`config.mk`:
```
export PLATFORM = ihp-sg13g2
export DESIGN_NAME = fifo_uart_tx
export DESIGN_NICKNAME = d
export VERILOG_FILES = /design/src/rtl/fifo_uart_tx.sv
export SDC_FILE = /design/constraint.sdc
export NUM_CORES = 1
export LEC_CHECK = 0
export ABC_AREA = 0
export BUFFER_PORTS_ARGS = -buffer_cell sg13g2_buf_2
export CORE_UTILIZATION = 27
export CTS_BUF_LIST = sg13g2_buf_16
export CTS_CLUSTER_SIZE = 7
export DETAILED_ROUTE_END_ITERATION = 7
export RECOVER_POWER = 100
export SLEW_MARGIN = 20
export SYNTH_ARGS = -nofsm -noshare
export SYNTH_HDL_FRONTEND = slang
export SYNTH_SLANG_ARGS = --single-unit
```
`constraint.sdc`:
```
create_clock -name CLK -period 1.2 [get_ports CLK]
set_input_delay 0.24 -clock CLK [delete_from_list [all_inputs] [get_ports CLK]]
set_output_delay 0.24 -clock CLK [all_outputs]
set_load 0.01 [all_outputs]
```
`src/rtl/fifo_uart_tx.sv`:
```
// rtl/fifo_uart_tx.sv - FIFO read-side UART frame serialiser (optional parity via FIFO_UART_TX_PARITY_EN)
module fifo_uart_tx #(
    parameter int DATA_WIDTH = 8
) (
    input  logic                  CLK,
    input  logic                  RST,
    input  logic                  EMPTY,
    input  logic [DATA_WIDTH-1:0] RD_DATA,
    output logic                  R_INC,
    input  logic                  PAR_EN,
    input  logic                  PAR_TYP,
    output logic                  TX_OUT,
    output logic                  BUSY
);

    localparam int CNT_W = (DATA_WIDTH > 1) ? $clog2(DATA_WIDTH) : 1;
    localparam logic [CNT_W-1:0] LAST_BIT = CNT_W'(DATA_WIDTH - 1);

    typedef enum logic [2:0] {
        S_IDLE,
        S_START,
        S_DATA,
        S_STOP
`ifdef FIFO_UART_TX_PARITY_EN
        , S_PARITY
`endif
    } state_t;

    state_t                state;
    logic [DATA_WIDTH-1:0] shreg;
    logic [CNT_W-1:0]      bit_cnt;

`ifdef FIFO_UART_TX_PARITY_EN
    logic par_en_q;
    logic par_bit;
`else
    logic unused_par;
    assign unused_par = PAR_EN ^ PAR_TYP;
`endif

    // Pop only when a new frame may start: idle, or the stop bit of the previous frame.
    assign R_INC = ~EMPTY & ((state == S_IDLE) | (state == S_STOP));

    // Frame sequencer; TX_OUT and BUSY are registered alongside the state they describe.
    always_ff @(posedge CLK or posedge RST) begin
        if (RST) begin
            state   <= S_IDLE;
            shreg   <= '0;
            bit_cnt <= '0;
            TX_OUT  <= 1'b1;
            BUSY    <= 1'b0;
`ifdef FIFO_UART_TX_PARITY_EN
            par_en_q <= 1'b0;
            par_bit  <= 1'b0;
`endif
        end else begin
            case (state)
                S_IDLE, S_STOP: begin
                    if (R_INC) begin
                        shreg  <= RD_DATA;
`ifdef FIFO_UART_TX_PARITY_EN
                        // Parity is resolved at pop so later PAR_* changes cannot leak in.
                        par_en_q <= PAR_EN;
                        par_bit  <= (^RD_DATA) ^ PAR_TYP;
`endif
                        state  <= S_START;
                        TX_OUT <= 1'b0;
                        BUSY   <= 1'b1;
                    end else begin
                        state  <= S_IDLE;
                        TX_OUT <= 1'b1;
                        BUSY   <= 1'b0;
                    end
                end
                S_START: begin
                    state   <= S_DATA;
                    bit_cnt <= '0;
                    TX_OUT  <= shreg[0];
                    shreg   <= shreg >> 1;
                end
                S_DATA: begin
                    if (bit_cnt == LAST_BIT) begin
`ifdef FIFO_UART_TX_PARITY_EN
                        if (par_en_q) begin
                            state  <= S_PARITY;
                            TX_OUT <= par_bit;
                        end else begin
                            state  <= S_STOP;
                            TX_OUT <= 1'b1;
                        end
`else
                        state  <= S_STOP;
                        TX_OUT <= 1'b1;
`endif
                    end else begin
                        bit_cnt <= bit_cnt + 1'b1;
                        TX_OUT  <= shreg[0];
                        shreg   <= shreg >> 1;
                    end
                end
`ifdef FIFO_UART_TX_PARITY_EN
                S_PARITY: begin
                    state  <= S_STOP;
                    TX_OUT <= 1'b1;
                end
`endif
                default: begin
                    state  <= S_IDLE;
                    TX_OUT <= 1'b1;
                    BUSY   <= 1'b0;
                end
            endcase
        end
    end

endmodule

```
==> results of run 1 <==
-- final cells by class --
class                           instances  area share (%)
Timing Repair Buffer                   20            10.1
Inverter                                6            1.93
Sequential cell                        15            43.3
Clock inverter                          1           0.321
Multi-Input combinational cell         41            31.0
Clock buffer                            5            13.4
-- path summary, 6_finish.rpt --
kind                                              to
worst max-delay path            shreg[2]$_DFFE_PP0P_
worst min-delay path                TX_OUT$_DFF_PP1_
worst max register to register  shreg[2]$_DFFE_PP0P_
worst min register to register      TX_OUT$_DFF_PP1_
max in group asynchronous       state[0]$_DFFE_PP0P_
min in group asynchronous       shreg[6]$_DFFE_PP0P_
-- flip-flops by register name, summed over array words and instances, names as in the netlist --
name     count
BUSY         1
shreg        8
state        2
TX_OUT       1
bit_cnt      3
-- routing by layer --
metal | GRT usage (%) | vias up | wire length [µm] | part of all wire, %
Metal5 | 0 | - | 0 | 0
Metal4 | 0 | 0 | 21 | 1.1
Metal3 | 4.81 | 6 | 920 | 47
Metal2 | 6.93 | 230 | 1040 | 52
Metal1 | - | 282 | - | -
-- synthesized netlist by cell type --
| library cell | n |
|---|---|
| nand2b_1 | 2 |
| a21o_1 | 1 |
| buf_4 | 2 |
| o21ai_1 | 3 |
| nor2b_1 | 2 |
| inv_1 | 6 |
| nand3_1 | 2 |
| xnor2_1 | 1 |
| and2_1 | 1 |
| a22oi_1 | 1 |
| mux2_1 | 15 |
| nor3_1 | 3 |
| nor2_1 | 2 |
| a21oi_1 | 4 |
| and3_1 | 2 |
| nand2_1 | 1 |
| dfrbpq_1 | 15 |
| and4_1 | 1 |
-- power by group through the flow --
stage | registers [µW] | logic (µW) | clock network [µW]
2_1_floorplan | 1140 | 671 | 0
3_3_place_gp | 1160 | 811 | 0
3_5_place_dp | 1160 | 838 | 0
4_1_cts | 1160 | 841 | 797
5_1_grt | 1190 | 903 | 813
6_report | 1160 | 822 | 787
-- metrics by stage --
step / cell area (µm²) / hold WS (ns)
after global placement: 1470 / 0.276
after global routing: 1700 / 0.300
after CTS: 1700 / 0.278
after detailed placement: 1470 / 0.273
after floorplan: 1320 / 0.257
final: 1700 / 0.277
-- kinds of logic after synthesis --
logic type	Yosys count
flops	15
buf+inv	8
simple gates	16
xor+xnor	1
compound gates	9
mux	15
-- layout by cell type (no fill, tap or decap) --
cell type	count
dfrbpq_1	15
nor2b_1	2
a22oi_1	1
nand2b_1	2
nand2_1	1
a21o_1	1
buf_2	10
and2_1	1
inv_1	7
nor3_1	3
nor2_1	2
and4_1	1
buf_4	1
nand3_1	2
mux2_1	15
buf_1	9
xnor2_1	1
buf_16	5
o21ai_1	3
a21oi_1	4
and3_1	2
==> results.yml, run 1 <==
run_status:
  outcome: "finished clean"
yosys:
  synthMuxAreaShare_pct: 20.6
  synth_comb_area_leader: "multiplexers"
  synthXorXnorAreaFrac_pct: 1.10
  ys_types: 18
  synth_area_leader_cell: "dfrbpq_1"
  synth_area_um2: 1320
  ys_warn_count: 1
  syn_inst: 64
  avgSynthCellArea_um2: 20.7
  yosysSeqAreaShare_pct: 55.6
  synthTopCellsByArea: "dfrbpq_1 (56%), mux2_1 (21%), a21oi_1 (2.7%), inv_1 (2.5%), buf_4 (2.2%)"
  synth-compound-area-share_pct: 6.58
  syn-num-nets: 77
  yosys.area_share.simple_pct: 11.5
  ys_ff_latch: 15
  synth_top_area_share_pct: 55.6
layout:
  drive_gt1_share_pct: 18.2
  nNetsFinal: 102
  area_growth_pct: 28.3
  stdcell_count: 88
  antenna_cells: 0
  seqCellArea_um2: 735
  fin_util_pct: 35.8
  fillerInstances: 306
  multiInputGateArea_um2: 526
pwr:
  leakagePower_uw: 0.202
  vdd_drop_max_v: 0.00935
  p_int_uw: 2150
  powerDensity_nw_per_um2: 1630
  total_power_uw: 2770
  p_sw_uw: 618
  switching_share_pct: 22.3
  seqPwrFrac_pct: 41.9
  power_frac_clock_pct: 28.4
  pwr-share-comb_pct: 29.7
sta:
  slew_viol_final: 0
  max_slew_margin_pct: 91.2
  setup_viol: 0
  finalCritPeriodShare_pct: 89.2
  rsz0062_at_grt: "false"
  fin_skew_ns: 0.000633
  layout_setup_ws_ns: 0.129
  drv_fanout: 0
  min_period_ns: 1.07
  worstMarginPinSlew_ns: 0.220
  fin_tns_setup_ns: 0
  timing.fmax_mhz: 934
  finalHoldViolations: 0
clock_network:
  cts.sinks: 15
  hold_buffers: 0
  cts_tree: "done"
  htreeDepth: 2
  clk_latency_ns: 0.13
  clk_path_buf_depth: 2
  clk_pin_slew_ns: 0.02
  post_cts_resized: 0
  numCtsBuffers: 5
  cts-root-buf: "buf_16"
  cts_setup_buffers: 0
worst_setup_path:
  setup.worst_path.start_class: "register"
  path_depth: 4
  critPathRequiredTime_ns: 1.21
  endpoint_kind: "register"
  worstSetupPathType: "reg -> reg"
  path_max_fanout: 8
  r2r-start: "state[1]$_DFFE_PP0P_"
  critPathBufInv: 1
  cp_cell_sequence: "xnor2_1 -> a22oi_1 -> buf_1 -> mux2_1"
  worst-r2r-cell-count: 4
  cpPeakStageDelay_ns: 0.23
  critical-path-top-delay-family: "flip-flops"
  critPathSlowestCell: "dfrbpq_1"
  cp.arrival_ns: 1.08
  r2r_slack_ns: 0.13
  crit_start: "state[1]$_DFFE_PP0P_"
die:
  die_x_um: 105
  die_h_um: 105
  start_util_pct: 27.9
  core_area_um2: 4740
  ios: 16
  taps: 0
  rows: 18
  die-area_um2: 11000
detailed_routing:
  drt-total-wl_um: 1980
  drtIter0Drc: 25
  avgViaCountPerCell: 5.89
  routedWlPerCell_um: 22.5
  drt_pass1_iterations: 4
  ant_nets: 0
  drc_errors: 0
  vias: 518
placement:
  place_congestion: 0.491
  io_buffers: 13
  pre_cts_slack_ns: 0.124
  placed_cells: 82
  dp_hpwl_um: 1530
global_routing:
  grt_max_degree: 9
  antenna_found_initial: 0
  grtUsageTotal_pct: 2.87
  grt_first_pass_wirelength_um: 3280
  grt_overflow: 0
  grt_pass1_vias: 551
worst_hold_path:
  hold_depth: 1
  hp-start: "shreg[0]$_DFFE_PP0P_"
  holdCritPathClass: "reg -> reg"
run:
  max-cap-violations: 0
No activity file was read; power rests on OpenSTA's default activity.
==> run 2, diff against run 1 <==
--- a/config.mk
+++ b/config.mk
@@ -6,11 +6,12 @@
 export NUM_CORES = 1
 export LEC_CHECK = 0
 export ABC_AREA = 0
-export BUFFER_PORTS_ARGS = -buffer_cell sg13g2_buf_2
+export BUFFER_PORTS_ARGS = -buffer_cell sg13g2_buf_4
 export CORE_UTILIZATION = 27
 export CTS_BUF_LIST = sg13g2_buf_16
 export CTS_CLUSTER_SIZE = 7
 export DETAILED_ROUTE_END_ITERATION = 7
+export PLACE_DENSITY = 0.53
 export RECOVER_POWER = 100
 export SLEW_MARGIN = 20
 export SYNTH_ARGS = -nofsm -noshare
==> results.yml, run 2 (synthesized netlist as in run 1, its figures left out) <==
placement:
  placed_cells: 80
  place_congestion: 0.489
  dp_hpwl_um: 1470
  pre_cts_slack_ns: 0.180
  io_buffers: 13
  dpl_cell_area_um2: 1540
clock_network:
  clk_path_buf_depth: 2
  cts_tree: "done"
  cts-root-buf: "buf_16"
  numCtsBuffers: 5
  clk_pin_slew_ns: 0.02
  htreeDepth: 2
  hold_buffers: 0
  clk_latency_ns: 0.13
  cts.sinks: 15
sta:
  slew_viol_final: 0
  finalCritPeriodShare_pct: 92.2
  fin_skew_ns: 0.000937
  drv_fanout: 0
  layout_setup_ws_ns: 0.0930
  min_period_ns: 1.11
  max_slew_margin_pct: 90.9
  setup_viol: 0
  worstMarginPinSlew_ns: 0.229
  timing.fmax_mhz: 903
  finalHoldViolations: 0
worst_setup_path:
  worstSetupPathType: "reg -> out"
  r2r_slack_ns: 0.11
  endpoint_kind: "output port"
  path_max_fanout: 7
  cp_cell_sequence: "xnor2_1 -> buf_2 -> nand2b_1 -> inv_1 -> buf_4"
  critPathRequiredTime_ns: 0.96
  setup.worst_path.start_class: "register"
  cpPeakStageDelay_ns: 0.23
  cp.arrival_ns: 0.87
  critPathSlowestCell: "dfrbpq_1"
layout:
  final_cell_mix: "dfrbpq_1 (15), mux2_1 (15), buf_4 (10), inv_1 (7), buf_16 (5)"
  antenna_cells: 0
  area_growth_pct: 33.2
  finalInstanceArea_um2: 1760
  drive_gt1_share_pct: 19.5
  largest_reg_flops: 8
  fin_util_pct: 37.2
  stdcell_count: 87
  regMostFlops: "shreg"
  top_regs: "shreg: 8 flops, bit_cnt: 3 flops, state: 2 flops"
  nNetsFinal: 101
detailed_routing:
  drt_pass1_iterations: 3
  vias: 487
  ant_nets: 0
  metal3_length_um: 837
  wirelength_metal2_um: 1070
  drc_errors: 0
  drt-total-wl_um: 1910
  drtIter0Drc: 19
  wl_metal4_um: 2
  routedWlPerCell_um: 22.0
  avgViaCountPerCell: 5.60
global_routing:
  use_metal4_pct: 0
  antenna_found_initial: 0
  grt_max_degree: 9
  grt_overflow: 0
  metal2_usage_pct: 6.88
  grt-busiest-layer: "Metal2"
  grtUsageTotal_pct: 2.73
  grt_pass1_vias: 546
  grt_first_pass_wirelength_um: 3140
  grt_use_metal3_pct: 4.34
die:
  die_x_um: 105
  die-area_um2: 11000
  taps: 0
  rows: 18
  die_h_um: 105
  ios: 16
  start_util_pct: 27.9
  core_area_um2: 4740
run:
  max-cap-violations: 0
pwr:
  vdd_drop_max_v: 0.0114
  powerDensity_nw_per_um2: 1580
  leakagePower_uw: 0.199
run_status:
  outcome: "finished clean"
worst_hold_path:
  holdCritPathClass: "in -> reg"
==> run 2: cell count changes in the layout (fill, tap and decap cells not counted), sizes merged <==
| cell | change |
|---|---|
| buf | -4 |
| dlygate4sd2 | +3 |
==> run 2: power breakdown <==
| group | internal (µW) | switching [µW] |
|---|---|---|
| registers | 1050 | 115 |
| clock network | 607 | 185 |
| logic | 516 | 309 |
| total | 2170 | 608 |
==> run 2: worst max-delay path, delay by kind of cell (launching register included) <==
kind	cells	cell delay, ns
xor+xnor	1	0.15
buf+inv	3	0.27
simple gates	1	0.08
flops	1	0.23
==> run 2: repair_timing <==
action                                  in CTS  in global routing
endpoints found under the setup margin       0                  1
setup buffers                                0                  1
resized for setup                            0                  1
==> run 2: cell type report <==
class | count | area [µm²]
fill | 304 | 2970
clock buffer | 5 | 227
multi-input combinational | 41 | 526
clock inverter | 1 | 5.44
sequential | 15 | 735
timing repair buffer | 19 | 236
inverter | 6 | 32.7
==> run 2: final timing paths <==
| path | startpoint | cells past startpoint | end |
|---|---|---|---|
| worst max register to register | state[0]$_DFFE_PP0P_ | 5 | shreg[3]$_DFFE_PP0P_ |
| max in group asynchronous | RST | 3 | TX_OUT$_DFF_PP1_ |
| worst min-delay path | EMPTY | 2 | BUSY$_DFFE_PP0N_ |
| min in group asynchronous | RST | 2 | shreg[3]$_DFFE_PP0P_ |
| worst max-delay path | state[0]$_DFFE_PP0P_ | 5 | R_INC |
| worst min register to register | shreg[0]$_DFFE_PP0P_ | 1 | TX_OUT$_DFF_PP1_ |
==> run 2: metrics by stage <==
stage / total power, µW / TNS (ns) / hold WS [ns]
3_5_place_dp: 2000 / 0 / 0.276
5_1_grt: 2940 / -0.0112 / 0.277
6_report: 2780 / 0 / 0.274
2_1_floorplan: 1820 / 0 / 0.257
4_1_cts: 2800 / 0 / 0.269
3_3_place_gp: 1980 / 0 / 0.274
==> run 2: layer usage <==
metal   part of all wire, %  up-vias
Metal3                   44        2
Metal5                    0        -
Metal2                   56      205
Metal1                    -      280
Metal4                 0.10        0
==> run 3, diff against run 2 <==
==> constraint.sdc (replaced) <==
create_clock -name CLK -period 1.2 [get_ports CLK]
set_input_delay 0.06 -clock CLK [delete_from_list [all_inputs] [get_ports CLK]]
set_output_delay 0.06 -clock CLK [all_outputs]
set_load 0.01 [all_outputs]
==> results.yml, run 3 (synthesized netlist as in run 1, its figures left out) <==
detailed_routing:
  drtIter0Drc: 18
  drc_errors: 0
  vias: 496
  drt_pass1_iterations: 3
  ant_nets: 0
  drt-total-wl_um: 1940
  routedWlPerCell_um: 22.6
  avgViaCountPerCell: 5.77
sta:
  fin_skew_ns: 0.000271
  timing.fmax_mhz: 966
  setup_viol: 0
  holdWs_ns: 0.0958
  fin_tns_setup_ns: 0
  min_period_ns: 1.03
  finalHoldViolations: 0
  rsz0062_at_grt: "false"
  slew_viol_final: 0
  worstMarginPinSlew_ns: 0.237
  finalCritPeriodShare_pct: 86.2
  max_slew_margin_pct: 90.5
  drv_fanout: 0
layout:
  largest_reg_flops: 8
  fillerInstances: 300
  drive_gt1_share_pct: 17.4
  nNetsFinal: 100
  regMostFlops: "shreg"
  antenna_cells: 0
  fin_util_pct: 37.0
  area_growth_pct: 32.5
  stdcell_count: 86
  top_regs: "shreg: 8 flops, bit_cnt: 3 flops, state: 2 flops"
  final_cell_mix: "dfrbpq_1 (15), mux2_1 (15), buf_4 (9), inv_1 (7), buf_16 (5)"
worst_setup_path:
  critical-path-top-delay-family: "multiplexers"
  critPathRequiredTime_ns: 1.21
  path_max_fanout: 7
  critPathBufInv: 1
  worstSetupPathType: "reg -> reg"
  cpPeakStageDelay_ns: 0.24
  cp.arrival_ns: 1.04
  endpoint_kind: "register"
  setup.worst_path.start_class: "register"
  critPathSlowestCell: "dfrbpq_1"
  cp_cell_sequence: "xnor2_1 -> buf_1 -> mux2_1 -> mux2_1"
  cpMostUsedCell: "mux2_1"
pwr:
  vdd_drop_max_v: 0.0131
  p_int_uw: 2150
  pwr-share-comb_pct: 29.0
  p_sw_uw: 601
  power_frac_clock_pct: 28.5
  leakagePower_uw: 0.199
  seqPwrFrac_pct: 42.5
  switching_share_pct: 21.8
  total_power_uw: 2750
  powerDensity_nw_per_um2: 1570
clock_network:
  cts_setup_buffers: 0
  cts-root-buf: "buf_16"
  clk_latency_ns: 0.13
  htreeDepth: 2
  clk_pin_slew_ns: 0.02
  cts.sinks: 15
  numCtsBuffers: 5
  clk_path_buf_depth: 2
  hold_buffers: 0
  cts_tree: "done"
  post_cts_resized: 0
die:
  rows: 18
  start_util_pct: 27.9
  taps: 0
  die_h_um: 105
  die_x_um: 105
  die-area_um2: 11000
  core_area_um2: 4740
  ios: 16
global_routing:
  grtUsageTotal_pct: 2.71
  grt_max_degree: 9
  grt_pass1_vias: 538
  grt_first_pass_wirelength_um: 3180
  antenna_found_initial: 0
  grt_overflow: 0
worst_hold_path:
  holdCritPathClass: "in -> reg"
run_status:
  outcome: "finished clean"
placement:
  dp_hpwl_um: 1450
  place_congestion: 0.489
  placed_cells: 80
  io_buffers: 13
run:
  max-cap-violations: 0
==> run 3: cell count changes in the layout (fill, tap and decap cells not counted), sizes merged <==
cell         delta
buf             -2
dlygate4sd1     +1
==> run 3: path summary, 6_finish.rpt <==
path	from	end	slack, ns	cells past startpoint
setup / recovery	state[0]$_DFFE_PP0P_	shreg[3]$_DFFE_PP0P_	0.17	4
setup reg to reg	state[0]$_DFFE_PP0P_	shreg[3]$_DFFE_PP0P_	0.17	4
hold / removal	EMPTY	BUSY$_DFFE_PP0N_	0.1	2
min in group asynchronous	RST	shreg[3]$_DFFE_PP0P_	0.43	2
max in group asynchronous	RST	bit_cnt[1]$_DFFE_PP0P_	0.47	3
hold reg to reg	shreg[0]$_DFFE_PP0P_	TX_OUT$_DFF_PP1_	0.28	1
==> run 3: cell type report <==
cell class	instances	area [µm²]	share of cell area, %
multi-input combinational	41	526	30.0
clock buffer	5	227	12.9
inverter	6	32.7	1.86
clock inverter	1	5.44	0.311
timing repair buffer	18	227	12.9
sequential	15	735	41.9
==> run 3: worst reg2reg max path, stage by stage, from the launching register on <==
cell and delay, ns:
dfrbpq_1 0.24, xnor2_1 0.15, buf_1 0.21, mux2_1 0.20, mux2_1 0.11
==> run 3: per-stage QoR <==
stage                     area, µm²  setup WS, ns
after floorplan                1320         0.245
after global placement         1520         0.180
after detailed placement       1520         0.161
after CTS                      1750         0.151
after global routing           1750        0.0774
final                          1750         0.165
==> run 3: per-layer routing <==
metal,vias up,wire [µm],track usage [%]
Metal5,-,0,0
Metal4,0,0,0
Metal3,0,830,4.14
Metal2,217,1110,7.06
Metal1,279,-,-
==> run 3: power groups by stage <==
stage	Clock, µW	Sequential (µW)	Combinational [µW]
6_report	786	1170	798
5_1_grt	823	1190	878
4_1_cts	797	1170	826
2_1_floorplan	0	1140	671
3_5_place_dp	0	1180	826
3_3_place_gp	0	1170	811
